<file path="config.mk">
export PLATFORM = asap7
export DESIGN_NAME = mips_muldiv
export DESIGN_NICKNAME = d
export VERILOG_FILES = /design/src/rtl/mips_muldiv.sv
export SDC_FILE = /design/constraint.sdc
export NUM_CORES = 1
export LEC_CHECK = 0
export BUFFER_PORTS_ARGS = -buffer_cell BUFx2_ASAP7_75t_R
export CAP_MARGIN = 10
export CORE_ASPECT_RATIO = 0.9
export CORE_MARGIN = 1.5
export CORE_UTILIZATION = 60
export CORNER = TC
export CTS_CLUSTER_SIZE = 24
export DETAILED_ROUTE_END_ITERATION = 8
export GPL_ROUTABILITY_DRIVEN = 1
export PLACE_DENSITY = 0.85
export RECOVER_POWER = 50
export SETUP_SLACK_MARGIN = 40.0
export SLEW_MARGIN = 20
export SYNTH_ARGS = -nofsm -noshare
export SYNTH_HDL_FRONTEND = slang
export SYNTH_SLANG_ARGS = --single-unit
</file>
<file path="constraint.sdc">
# times in ps, capacitances in fF
create_clock -name clkin -period 900 [get_ports clkin]
set_input_delay 45 -clock clkin [delete_from_list [all_inputs] [get_ports clkin]]
set_output_delay 45 -clock clkin [all_outputs]
set_load 2 [all_outputs]
</file>
<file path="src/rtl/mips_muldiv.sv">
// Iterative multiply/divide unit holding the architectural HI/LO registers.
// A mult/div takes WIDTH RUN cycles plus one FIX cycle; MTHI/MTLO write in a single edge.
module mips_muldiv #(
  parameter int unsigned WIDTH = 32
) (
  input  logic             clkin,
  input  logic             reset,
  input  logic             start,
  input  logic [2:0]       op,
  input  logic [WIDTH-1:0] rs_data,
  input  logic [WIDTH-1:0] rt_data,
  output logic             busy,
  output logic             done,
  output logic [WIDTH-1:0] hi,
  output logic [WIDTH-1:0] lo
);

  typedef enum logic [1:0] {StIdle, StRun, StFix} state_e;

  localparam logic [5:0] LastIter = 6'(WIDTH - 1);

  state_e             state_q, state_d;
  logic [5:0]         cnt_q, cnt_d;
  logic [WIDTH-1:0]   a_q, a_d, b_q, b_d;
  logic [WIDTH-1:0]   hi_q, hi_d, lo_q, lo_d;
  logic [2*WIDTH-1:0] acc_q, acc_d;
  logic [WIDTH:0]     rem_q, rem_d;
  logic               is_div_q, is_div_d;
  logic               neg_q, neg_d;
  logic               rneg_q, rneg_d;
  logic               dz_q, dz_d;
  logic               done_q, done_d;

  logic               rs_neg, rt_neg;
  logic [WIDTH-1:0]   abs_rs, abs_rt;
  logic [WIDTH:0]     add_sum, shifted;
  logic               ge;
  logic [2*WIDTH-1:0] prod;
  logic [WIDTH-1:0]   quot, remd, dividend;

  always_comb begin
    // op[0] clear selects the signed variants (MULT/DIV)
    rs_neg   = ~op[0] & rs_data[WIDTH-1];
    rt_neg   = ~op[0] & rt_data[WIDTH-1];
    abs_rs   = rs_neg ? -rs_data : rs_data;
    abs_rt   = rt_neg ? -rt_data : rt_data;
    add_sum  = {1'b0, acc_q[2*WIDTH-1:WIDTH]} + (acc_q[0] ? {1'b0, a_q} : '0);
    shifted  = {rem_q[WIDTH-1:0], acc_q[WIDTH-1]};
    ge       = shifted >= {1'b0, b_q};
    prod     = neg_q ? -acc_q : acc_q;
    quot     = neg_q ? -acc_q[WIDTH-1:0] : acc_q[WIDTH-1:0];
    remd     = rneg_q ? -rem_q[WIDTH-1:0] : rem_q[WIDTH-1:0];
    // Re-signing the magnitude recovers the original rs_data for divide-by-zero
    dividend = rneg_q ? -a_q : a_q;
  end

  always_comb begin
    state_d  = state_q;
    cnt_d    = cnt_q;
    a_d      = a_q;
    b_d      = b_q;
    hi_d     = hi_q;
    lo_d     = lo_q;
    acc_d    = acc_q;
    rem_d    = rem_q;
    is_div_d = is_div_q;
    neg_d    = neg_q;
    rneg_d   = rneg_q;
    dz_d     = dz_q;
    done_d   = 1'b0;
    unique case (state_q)
      StIdle: begin
        if (start) begin
          if (!op[2]) begin
            a_d      = abs_rs;
            b_d      = abs_rt;
            neg_d    = rs_neg ^ rt_neg;
            rneg_d   = rs_neg;
            is_div_d = op[1];
            dz_d     = op[1] && (rt_data == '0);
            // Multiply shifts the multiplier out of the low half; divide shifts the dividend
            acc_d    = {{WIDTH{1'b0}}, (op[1] ? abs_rs : abs_rt)};
            rem_d    = '0;
            cnt_d    = '0;
            state_d  = StRun;
          end else if (!op[1]) begin
            if (op[0]) lo_d = rs_data;
            else       hi_d = rs_data;
          end
        end
      end
      StRun: begin
        cnt_d = cnt_q + 6'd1;
        if (is_div_q) begin
          rem_d             = ge ? (shifted - {1'b0, b_q}) : shifted;
          acc_d[WIDTH-1:0]  = {acc_q[WIDTH-2:0], ge};
        end else begin
          acc_d = {add_sum, acc_q[WIDTH-1:1]};
        end
        if (cnt_q == LastIter) state_d = StFix;
      end
      StFix: begin
        done_d  = 1'b1;
        state_d = StIdle;
        if (dz_q) begin
          hi_d = dividend;
          lo_d = '1;
        end else if (is_div_q) begin
          hi_d = remd;
          lo_d = quot;
        end else begin
          hi_d = prod[2*WIDTH-1:WIDTH];
          lo_d = prod[WIDTH-1:0];
        end
      end
      default: state_d = StIdle;
    endcase
  end

  always_ff @(posedge clkin or negedge reset) begin
    if (!reset) begin
      state_q  <= StIdle;
      cnt_q    <= '0;
      a_q      <= '0;
      b_q      <= '0;
      hi_q     <= '0;
      lo_q     <= '0;
      acc_q    <= '0;
      rem_q    <= '0;
      is_div_q <= 1'b0;
      neg_q    <= 1'b0;
      rneg_q   <= 1'b0;
      dz_q     <= 1'b0;
      done_q   <= 1'b0;
    end else begin
      state_q  <= state_d;
      cnt_q    <= cnt_d;
      a_q      <= a_d;
      b_q      <= b_d;
      hi_q     <= hi_d;
      lo_q     <= lo_d;
      acc_q    <= acc_d;
      rem_q    <= rem_d;
      is_div_q <= is_div_d;
      neg_q    <= neg_d;
      rneg_q   <= rneg_d;
      dz_q     <= dz_d;
      done_q   <= done_d;
    end
  end

  assign busy = (state_q != StIdle);
  assign done = done_q;
  assign hi   = hi_q;
  assign lo   = lo_q;

endmodule

</file>
<file path="asap7_excerpts/config.mk">
# Excerpt of asap7/config.mk
# A value set with ?= is a default, which the design's own settings replace.
export DONT_USE_CELLS          = *x1p*_ASAP7* *xp*_ASAP7*
export DONT_USE_CELLS          += SDF* ICG*
export PLACE_DENSITY ?= 0.60
export MIN_ROUTING_LAYER       ?= M2
export MIN_CLK_ROUTING_LAYER   ?= M4
export MAX_ROUTING_LAYER       ?= M7
</file>
<file path="asap7_excerpts/tech.lef">
# Excerpt of asap7/lef/asap7_tech_1x_201209.lef
LAYER M1
  TYPE ROUTING ;
  DIRECTION VERTICAL ;
  PITCH 0.036 ;
  WIDTH 0.018 ;
END M1
LAYER M2
  TYPE ROUTING ;
  DIRECTION HORIZONTAL ;
  WIDTH 0.018 ;
  PITCH 0.045 0.036 ;
END M2
LAYER M3
  TYPE ROUTING ;
  DIRECTION VERTICAL ;
  PITCH 0.036 ;
  WIDTH 0.018 ;
END M3
LAYER M4
  TYPE ROUTING ;
  DIRECTION HORIZONTAL ;
  PITCH 0.048 ;
  WIDTH 0.024 ;
END M4
LAYER M5
  TYPE ROUTING ;
  DIRECTION VERTICAL ;
  PITCH 0.048 ;
  WIDTH 0.024 ;
END M5
LAYER M6
  TYPE ROUTING ;
  DIRECTION HORIZONTAL ;
  PITCH 0.064 ;
  WIDTH 0.032 ;
END M6
LAYER M7
  TYPE ROUTING ;
  DIRECTION VERTICAL ;
  PITCH 0.064 ;
  WIDTH 0.032 ;
  TYPE ROUTING ;
  DIRECTION VERTICAL ;
END M7
# Excerpt of asap7/lef/asap7sc7p5t_28_R_1x_220121a.lef
SITE asap7sc7p5t
  CLASS CORE ;
  SIZE 0.054 BY 0.270 ;
END asap7sc7p5t
</file>
<file path="asap7_excerpts/setRC.tcl">
# Excerpt of asap7/setRC.tcl
# Resistance in kohm and capacitance in fF, per um of wire. Final timing uses extracted values instead.
set_layer_rc -layer M2 -resistance 4.62311E-02 -capacitance 1.84542E-01
set_layer_rc -layer M3 -resistance 3.63251E-02 -capacitance 1.53955E-01
set_layer_rc -layer M4 -resistance 2.03083E-02 -capacitance 1.89434E-01
set_layer_rc -layer M5 -resistance 1.93005E-02 -capacitance 1.71593E-01
set_layer_rc -layer M6 -resistance 1.18619E-02 -capacitance 1.76146E-01
set_layer_rc -layer M7 -resistance 1.25311E-02 -capacitance 1.47030E-01
set_wire_rc -signal -resistance 3.23151E-02 -capacitance 1.73323E-01
set_wire_rc -clock -resistance 5.13971E-02 -capacitance 1.44549E-01
</file>
<file path="asap7_excerpts/cells.lib">
/* An excerpt, not the whole library; the values are those that the flow read. Cells: for some kinds
   of gate, the type with the most instances after synthesis. It also covers part of the worst setup
   path after synthesis. Some of that path's arcs have their delay table, with only the index points
   near the path's slews and loads. Of an arc's conditions, only those that set its delay on the
   path are kept. Units and nominal conditions, the same in each file, are given once. Other cells,
   attributes and tables are omitted. */
/* asap7/lib/NLDM/asap7sc7p5t_AO_RVT_TT_nldm_211120.lib.gz */
library (asap7sc7p5t_AO_RVT_TT_nldm_211120) {
  delay_model : table_lookup;
  capacitive_load_unit (1,ff);
  leakage_power_unit : "1pW";
  time_unit : "1ps";
  voltage_unit : "1V";
  nom_temperature : 25;
  nom_voltage : 0.7;
  operating_conditions (PVT_0P7V_25C) {
    process : 1;
    temperature : 25;
    voltage : 0.7;
  }
  lu_table_template (delay_template_7x7_x1) {
    variable_1 : input_net_transition;
    variable_2 : total_output_net_capacitance;
  }
  cell (AO21x1_ASAP7_75t_R) {
    area : 0.08748;
    leakage_power () {
      value : 121.333;
    }
    pin (Y) {
      direction : output;
      function : "(A1 * A2) + (B)";
      max_capacitance : 46.08;
    }
    pin (A1) {
      direction : input;
      capacitance : 0.556025;
    }
    pin (A2) {
      direction : input;
      capacitance : 0.57002;
    }
    pin (B) {
      direction : input;
      capacitance : 0.570737;
    }
  }
  cell (AO221x1_ASAP7_75t_R) {
    area : 0.1458;
    pin (Y) {
      direction : output;
      function : "(A1 * A2) + (B1 * B2) + (C)";
      max_capacitance : 46.08;
      timing () {
        related_pin : "B1";
        timing_sense : positive_unate;
        timing_type : combinational;
        when : "(A1 * !A2 * B2 * !C)";
        cell_rise (delay_template_7x7_x1) {
          index_1 ("5, 10, 20");
          index_2 ("0.72, 1.44, 2.88");
          values ( \
            "23.0494, 26.8016, 33.2632", \
            "24.4789, 28.224, 34.6834", \
            "27.6661, 31.3968, 37.8571" \
          );
        }
      }
    }
    pin (A1) {
      direction : input;
      capacitance : 0.47191;
    }
    pin (A2) {
      direction : input;
      capacitance : 0.437606;
    }
    pin (B1) {
      direction : input;
      capacitance : 0.517836;
    }
    pin (B2) {
      direction : input;
      capacitance : 0.484954;
    }
    pin (C) {
      direction : input;
      capacitance : 0.481658;
    }
  }
}
/* asap7/lib/NLDM/asap7sc7p5t_INVBUF_RVT_TT_nldm_220122.lib.gz */
library (asap7sc7p5t_INVBUF_RVT_TT_nldm_211120) {
  lu_table_template (delay_template_7x7_x1) {
    variable_1 : input_net_transition;
    variable_2 : total_output_net_capacitance;
  }
  cell (BUFx2_ASAP7_75t_R) {
    area : 0.0729;
    pin (Y) {
      direction : output;
      function : "A";
      max_capacitance : 92.16;
      timing () {
        related_pin : "A";
        timing_sense : positive_unate;
        timing_type : combinational;
        cell_fall (delay_template_7x7_x1) {
          index_1 ("5, 10, 20, 40, 80");
          index_2 ("2.88, 5.76, 11.52");
          values ( \
            "21.5177, 26.7805, 36.4587", \
            "23.2247, 28.4881, 38.1668", \
            "26.8191, 32.0155, 41.7962", \
            "33.4216, 38.7057, 48.4234", \
            "42.5447, 48.1008, 57.9234" \
          );
        }
      }
    }
    pin (A) {
      direction : input;
      capacitance : 0.534279;
    }
  }
}
/* asap7/lib/NLDM/asap7sc7p5t_OA_RVT_TT_nldm_211120.lib.gz */
library (asap7sc7p5t_OA_RVT_TT_nldm_211120) {
  lu_table_template (delay_template_7x7_x1) {
    variable_1 : input_net_transition;
    variable_2 : total_output_net_capacitance;
  }
  cell (OAI22x1_ASAP7_75t_R) {
    area : 0.1458;
    pin (Y) {
      direction : output;
      function : "(!A1 * !A2) + (!B1 * !B2)";
      max_capacitance : 46.08;
      timing () {
        related_pin : "B1";
        timing_sense : negative_unate;
        timing_type : combinational;
        when : "(A1 * A2 * !B2)";
        cell_rise (delay_template_7x7_x1) {
          index_1 ("10, 20");
          index_2 ("0.72, 1.44, 2.88, 5.76");
          values ( \
            "13.4976, 16.3431, 21.9972, 33.1611", \
            "16.0716, 18.9829, 24.6691, 35.9012" \
          );
        }
      }
    }
    pin (A1) {
      direction : input;
      capacitance : 1.07027;
    }
    pin (A2) {
      direction : input;
      capacitance : 1.2082;
    }
    pin (B1) {
      direction : input;
      capacitance : 0.978748;
    }
    pin (B2) {
      direction : input;
      capacitance : 1.12179;
    }
  }
}
/* asap7/lib/NLDM/asap7sc7p5t_SEQ_RVT_TT_nldm_220123.lib */
library (asap7sc7p5t_SEQ_RVT_TT_nldm_220123) {
  lu_table_template (delay_template_7x7) {
    variable_1 : input_net_transition;
    variable_2 : total_output_net_capacitance;
  }
  cell (DFFASRHQNx1_ASAP7_75t_R) {
    area : 0.37908;
    leakage_power () {
      value : 288.555;
    }
    pin (QN) {
      direction : output;
      function : "IQN";
      max_capacitance : 46.08;
      timing () {
        related_pin : "CLK";
        timing_sense : non_unate;
        timing_type : rising_edge;
        cell_fall (delay_template_7x7) {
          index_1 ("5, 10");
          index_2 ("0.72, 1.44, 2.88");
          values ( \
            "52.3163, 58.133, 67.2161", \
            "54.0278, 59.8579, 68.9454" \
          );
        }
      }
    }
    pin (CLK) {
      direction : input;
      capacitance : 0.462899;
    }
    pin (D) {
      direction : input;
      capacitance : 0.561679;
    }
    pin (RESETN) {
      direction : input;
      capacitance : 0.73979;
    }
    pin (SETN) {
      direction : input;
      capacitance : 1.07945;
    }
    ff (IQN,IQNN) {
      clear : "!SETN";
      clocked_on : "CLK";
      next_state : "!D";
      preset : "!RESETN";
    }
  }
}
/* asap7/lib/NLDM/asap7sc7p5t_SIMPLE_RVT_TT_nldm_211120.lib.gz */
library (asap7sc7p5t_SIMPLE_RVT_TT_nldm_211120) {
  lu_table_template (delay_template_7x7_x1) {
    variable_1 : input_net_transition;
    variable_2 : total_output_net_capacitance;
  }
  cell (AND3x1_ASAP7_75t_R) {
    area : 0.08748;
    pin (Y) {
      direction : output;
      function : "(A * B * C)";
      max_capacitance : 46.08;
      timing () {
        related_pin : "C";
        timing_sense : positive_unate;
        timing_type : combinational;
        cell_rise (delay_template_7x7_x1) {
          index_1 ("10, 20, 40");
          index_2 ("0.72, 1.44");
          values ( \
            "24.2844, 28.0267", \
            "26.0358, 29.7683", \
            "28.9377, 32.7618" \
          );
        }
      }
    }
    pin (A) {
      direction : input;
      capacitance : 0.589755;
    }
    pin (B) {
      direction : input;
      capacitance : 0.553015;
    }
    pin (C) {
      direction : input;
      capacitance : 0.55229;
    }
  }
  cell (MAJx2_ASAP7_75t_R) {
    area : 0.13122;
    pin (Y) {
      direction : output;
      function : "(A * B) + (A * C) + (B * C)";
      max_capacitance : 92.16;
      timing () {
        related_pin : "C";
        timing_sense : positive_unate;
        timing_type : combinational;
        when : "(!A * B)";
        cell_fall (delay_template_7x7_x1) {
          index_1 ("5, 10, 20");
          index_2 ("1.44, 2.88");
          values ( \
            "27.1026, 30.654", \
            "28.7274, 32.2831", \
            "31.6061, 35.1627" \
          );
        }
      }
    }
    pin (A) {
      direction : input;
      capacitance : 0.597618;
    }
    pin (B) {
      direction : input;
      capacitance : 1.12771;
    }
    pin (C) {
      direction : input;
      capacitance : 0.95901;
    }
  }
  cell (XNOR2x2_ASAP7_75t_R) {
    area : 0.16038;
    leakage_power () {
      value : 236.537;
    }
    pin (Y) {
      direction : output;
      function : "(A * B) + (!A * !B)";
      max_capacitance : 92.16;
      timing () {
        related_pin : "B";
        timing_sense : negative_unate;
        timing_type : combinational;
        when : "!A";
        cell_fall (delay_template_7x7_x1) {
          index_1 ("10, 20");
          index_2 ("1.44, 2.88");
          values ( \
            "35.6131, 39.2336", \
            "38.2382, 41.883" \
          );
        }
      }
    }
    pin (A) {
      direction : input;
      capacitance : 0.972655;
    }
    pin (B) {
      direction : input;
      capacitance : 0.940348;
    }
  }
}
</file>
; After elaboration in Yosys (flattened, before gate mapping)
; Cells that the tools add are included.
[word_totals]
regBits = 237
output_inout_bits = 66
input_bits = 70
[op_classes]
n_lt_le_gt_ge = 1
mux = 40
bitwise = 5
n_eq_ne = 12
reduce_logical = 13
add_sub_neg = 9
[op_table]
columns = cell, n
row1 = $mux 32, 25
row2 = $mux 64, 3
row3 = $pmux 32 s2, 3
row4 = $neg 32->32, 5
row5 = $pmux 64 s2, 1
row6 = $neg 64->64, 1
row7 = $add 32x32->33, 1
row8 = $ge 33x32->1, 1
row9 = $logic_not 32->1, 1
row10 = $sub 32x32->32, 1
row11 = $ne 2x2->1 const B, 9
row12 = $mux 6, 2
row13 = $pmux 6 s2, 1
row14 = $reduce_and 5->1, 2
row15 = $reduce_and 3->1, 3
row16 = $reduce_and 4->1, 2
row17 = $add 6x1->6 const B, 1
row18 = $eq 6x5->1 const B, 1
row19 = $mux 2, 3
row20 = $reduce_bool 2->1, 3
row21 = $pmux 2 s2, 1
row22 = $and 1x1->1, 2
row23 = $eq 2x1->1 const B, 1
row24 = $eq 2x2->1 const B, 1
row25 = 5 further kinds, 6

; Depth between registers and ports, before layout
[logic_depth]
depth_word = 7
depth_mapped = 18
ltp_nobuf = 13

; Least setup slack after synthesis
; No wires, ideal clock.
[synth_timing]
path_kind = register to register
start = register acc_q[0]
end = register acc_q[61]
slack_ps = 279.5
setup_time_ps = 25.2
period_less_slack_ps = 620.5
stages_incl_launch_ff = 19
t_arrival_ps = 595.3
cell_sequence = DFFASRHQNx1 > BUFx3 > BUFx2 > BUFx2 > BUFx2 > BUFx2 > OR3x1 > INVx1 > FAx1 > OR2x2 > MAJx2 > OAI22x1 > AO211x2 > AO31x2 > AO221x1 > AND3x1 > AO221x1 > XNOR2x2 > OAI22x1
[synth_via]
elab_chain_len = 4
[synth_rtl]
columns = item, line
row1 = "start, declared", 26  ; logic [2*WIDTH-1:0] acc_q, acc_d;
row2 = "start signal, assigned", 128  ; acc_q <= '0;
row3 = "start signal, assigned", 142  ; acc_q <= acc_d;
row4 = $mux 32, 47  ; add_sum = {1'b0, acc_q[2*WIDTH-1:WIDTH]} + (acc_q[0] ? {1'b0, a_q} : '0);
row5 = $add 32x32->33, 47
row6 = $mux 32, 94  ; if (is_div_q) begin
row7 = $pmux 64 s2, 71  ; unique case (state_q)
; No other way between the ends. The select of a mux whose other input is x is not followed.
; A chain may end at the register's enable or synchronous reset.

; Cells and area after synthesis, for the excerpt's cell types
[synth_cell_usage]
columns = cell_type, n, total_area_um2
row1 = AO21x1, 303, 26.506
row2 = XNOR2x2, 248, 39.774
row3 = DFFASRHQNx1, 237, 89.842
row4 = BUFx2, 198, 14.434
row5 = AND3x1, 101, 8.835
row6 = MAJx2, 38, 4.986
row7 = AO221x1, 18, 2.624
row8 = OAI22x1, 14, 2.041
row9 = other types (32), 1445, 140.158
row10 = all cells, 2602, 329.202

; Worst setup path after synthesis, arc by arc
; No wires, ideal clock.
[synth_path_start]
path_kind = register to register
launch_clk_at_ps = 0.0
[synth_path_arcs]
columns = cell_type, arc, edges, in_slew_ps, fanout, load_fF, arc_delay_ps
row1 = DFFASRHQNx1, CLK->QN, rise->fall, 0.0, 1, 0.63, 49.9
row2 = BUFx3, A->Y, fall->fall, 20.4, 10, 6.87, 29.3
row3 = BUFx2, A->Y, fall->fall, 20.0, 10, 7.26, 34.6
row4 = BUFx2, A->Y, fall->fall, 28.6, 10, 8.07, 38.8
row5 = BUFx2, A->Y, fall->fall, 31.4, 10, 7.56, 38.9
row6 = BUFx2, A->Y, fall->fall, 29.9, 10, 9.48, 41.6
row7 = OR3x1, C->Y, fall->fall, 36.0, 2, 1.16, 36.3
row8 = INVx1, A->Y, fall->rise, 15.3, 1, 2.00, 15.8
row9 = FAx1, B->CON, rise->fall, 21.2, 4, 2.49, 31.3
row10 = OR2x2, B->Y, fall->fall, 45.9, 1, 0.96, 33.3
row11 = MAJx2, C->Y, fall->fall, 10.7, 1, 0.98, 27.8
row12 = OAI22x1, B1->Y, fall->rise, 10.9, 3, 2.41, 20.4
row13 = AO211x2, A1->Y, rise->rise, 36.8, 2, 1.58, 37.4
row14 = AO31x2, A1->Y, rise->rise, 14.1, 4, 2.55, 26.0
row15 = AO221x1, B1->Y, rise->rise, 18.0, 2, 1.52, 31.1
row16 = AND3x1, C->Y, rise->rise, 20.3, 2, 1.01, 27.6
row17 = AO221x1, B2->Y, rise->rise, 15.3, 1, 0.94, 26.4
row18 = XNOR2x2, B->Y, rise->fall, 15.4, 1, 0.98, 35.9
row19 = OAI22x1, B1->Y, fall->rise, 10.4, 1, 0.56, 13.0
[synth_capture]
t_arrival_ps = 595.3
t_required_ps = 874.8
slack_ps = 279.5

==> impl_metrics.toml <==
[route]
via_count = 26955
routed_wl_mm = 9.02
wl_m2_mm = 2.67
wl_per_cell_um = 3.01
dr_wl_m4_mm = 1.85
drt_first_pass_iters = 5
first_iter_violations = 840
ant_nets = 0
vias_per_cell = 8.99
wl_m3_mm = 4.28
drc = 0

[pwr]
peakVddDrop_mv = 2.67
power_leakage_uw = 0.266
power_uw = 2760
power_density_nw_per_um2 = 7900

[layout]
final_cell_mix = "AO21x1, XNOR2x2, DFFASRHQNx1, TIEHIx1, INVx1"
drive_above_1_share_pct = 36.2
multi_input_area_sq_um = 216
finalNetCount = 2899
syn_to_final_growth_pct = 6.10
layout.cells.most_common = "AO21x1"
final_util_pct = 64.7
seq_area_sq_um = 89.8
fillers = 2667
diodes = 0
layoutNonFillerInstCount = 2999

[logic_synthesis]
yosys.area_share.simple_pct = 22.5
async_flop_share_pct = 100
syn-cell-area_sq_um = 329
synth_comb_area_leader = "compound AO/OA/AOI/OAI gates"
synth_top_area_share_pct = 27.3
synth-compound-area-share_pct = 26.4
syn_area_per_cell_sq_um = 0.127
synthCells = 2602
synth_cell_types = 40
synth_largest_area_cell = "DFFASRHQNx1"
synthAdderAreaFrac_pct = 1.64
ys_ff_latch = 237
ys.flop_type = "DFFASRHQNx1"
synth_xor_area_share_pct = 15.0
synth.yosys.warnings = 1
ys_seq_area_share_pct = 27.3
synth_area_leaders = "DFFASRHQNx1, XNOR2x2, AO21x1, OA21x2, BUFx2"

[critical_path]
reg2reg_depth = 11
crit_fanout = 63
crit_start = "reset"
reg2reg_slack_ps = 350
timing.rr.end = "hi[26]"
arrival_ps = 770
worstSetupStartpointType = "input port"
crit_path_end = "acc_q[56]"
crit-reg2reg-launch = "acc_q[0]"
cp-end-kind = "asynchronous set/reset pin"
path_class = "input port to asynchronous set/reset pin"
worstPathRequired_ps = 1010

[placement]
dp_cells = 2949
io_buffers = 135
pre_cts_ws_ps = 358
place_congestion = 0.647
dp_hpwl_mm = 6.82

[global_routing]
grt_pass1_wl_mm = 13.1
grt_use_total_pct = 14.7
overflow = 0
first_global_vias = 22490
grt_max_degree = 120

[floorplanning]
io_pins = 136
die_area_sq_um = 698
num_rows = 81
fp.coreArea_sq_um = 540
chipHeight_um = 25.2
start_util_pct = 61.0
fp.dieW_um = 27.7

[cts]
cts_buffers = 16
cts_resized = 0
clkSinkCount = 237
cts.path.max_buffers = 3
cts-root-buf = "BUFx8"
cts_tree = "done"
clk_latency_ps = 90
htree_levels = 1
cts.clk_slew.worst_paths_ps = 19

[sta]
max_freq_ghz = 1.51
slew_viol_final = 0
worstMarginPinSlew_ps = 298
fin_crit_sh_pct = 73.4
hold_viol_final = 0
fin_ws_ps = 239
slew_headroom_pct = 6.84
rsz0062_at_grt = "no"
finalSetupViolCount = 0
skew_ps = 10.2
tns_ps = 0
fin_crit_ps = 661

[run_status]
outcome = "completed"

[worst_hold_path]
min_path_type = "input port to flop"

[job]
maxCapViolCount = 0
[worst max-delay path: stages]
cell and delay (ps):
BUFx2 14, BUFx2 16, BUFx2 16, BUFx2 17
BUFx2 114, BUFx2 136, BUFx2 66, BUFx2 121
BUFx2 145
[routing by layer]
layer | vias up | GRT usage [%] | part of all wire, %
M7 | - | 0 | 0
M6 | 0 | 0 | 0.055
M5 | 4 | 2.18 | 2.5
M4 | 278 | 5.53 | 20
M3 | 2983 | 29.4 | 47
M2 | 14428 | 35.1 | 30
M1 | 9262 | - | -
[flip-flops by register name, summed over array words and instances, names as in the netlist]
signal / flops
done: 1
rem_q: 32
neg_q: 1
a_q: 32
rneg_q: 1
is_div_q: 1
state_q: 2
cnt_q: 6
dz_q: 1
acc_q: 64
hi: 32
lo: 32
b_q: 32
[worst min path at each step]
stage / from / end / slack, ps / cells past startpoint
4_1_cts: rs_data[3] / lo[3] / 0.07 / 4
6_report: rs_data[19] / lo[19] / 3 / 4
5_1_grt: rs_data[7] / lo[7] / 0.9 / 4
2_1_floorplan: reset / a_q[0] / 24 / 0
3_5_place_dp: lo[5] / lo[5] / 74 / 2
3_3_place_gp: hi[12] / hi[12] / 70 / 1
[timing repair]
item                       CTS  global route
setup buffers                0             0
setup endpoints to repair    0             0
hold endpoints to repair   129             3
hold buffers                14             2
[final cells by class]
| class | count | area share [%] |
|---|---|---|
| clock buffers | 23 | 1.67 |
| clock inverters | 5 | 0.271 |
| inverters | 206 | 2.59 |
| multi-input cells | 1956 | 61.7 |
| flip-flops and latches | 237 | 25.7 |
| well taps | 162 | 1.35 |
| tie cells | 237 | 2.97 |
| repair buffers | 173 | 3.73 |
[where the power goes]
part           internal [uW]  total (uW)  switching (uW)
clock                    138         261             123
sequential               505         760             255
combinational            923        1740             814
total                   1570        2760            1190
[cells by family after synthesis]
kind of cell	count (synthesis)
buffers and inverters	408
adder cells (fa/ha/maj)	40
flip-flops	237
AO/OA/AOI/OAI	803
XOR/XNOR	307
AND/OR/NAND/NOR	806
other	1
[metrics by stage]
step | instance area (sq um) | hold slack, ps
floorplan | 340 | 23.8
global placement | 341 | 69.8
detailed placement | 341 | 74.0
CTS | 349 | 0.0748
global route | 349 | 0.941
finish | 349 | 2.52
[cell usage after synthesis, types with 38 or more instances]
cell type / instances
AND2x2: 159
AND3x1: 101
AND4x1: 50
AO21x1: 303
AO32x1: 68
AOI21x1: 42
BUFx2: 198
DFFASRHQNx1: 237
INVx1: 206
MAJx2: 38
NAND2x1: 163
NOR2x1: 106
OA211x2: 98
OA21x2: 145
OAI21x1: 42
OR2x2: 64
OR3x1: 92
XNOR2x2: 248
XOR2x2: 55
No activity file was read; power rests on OpenSTA's default activity.
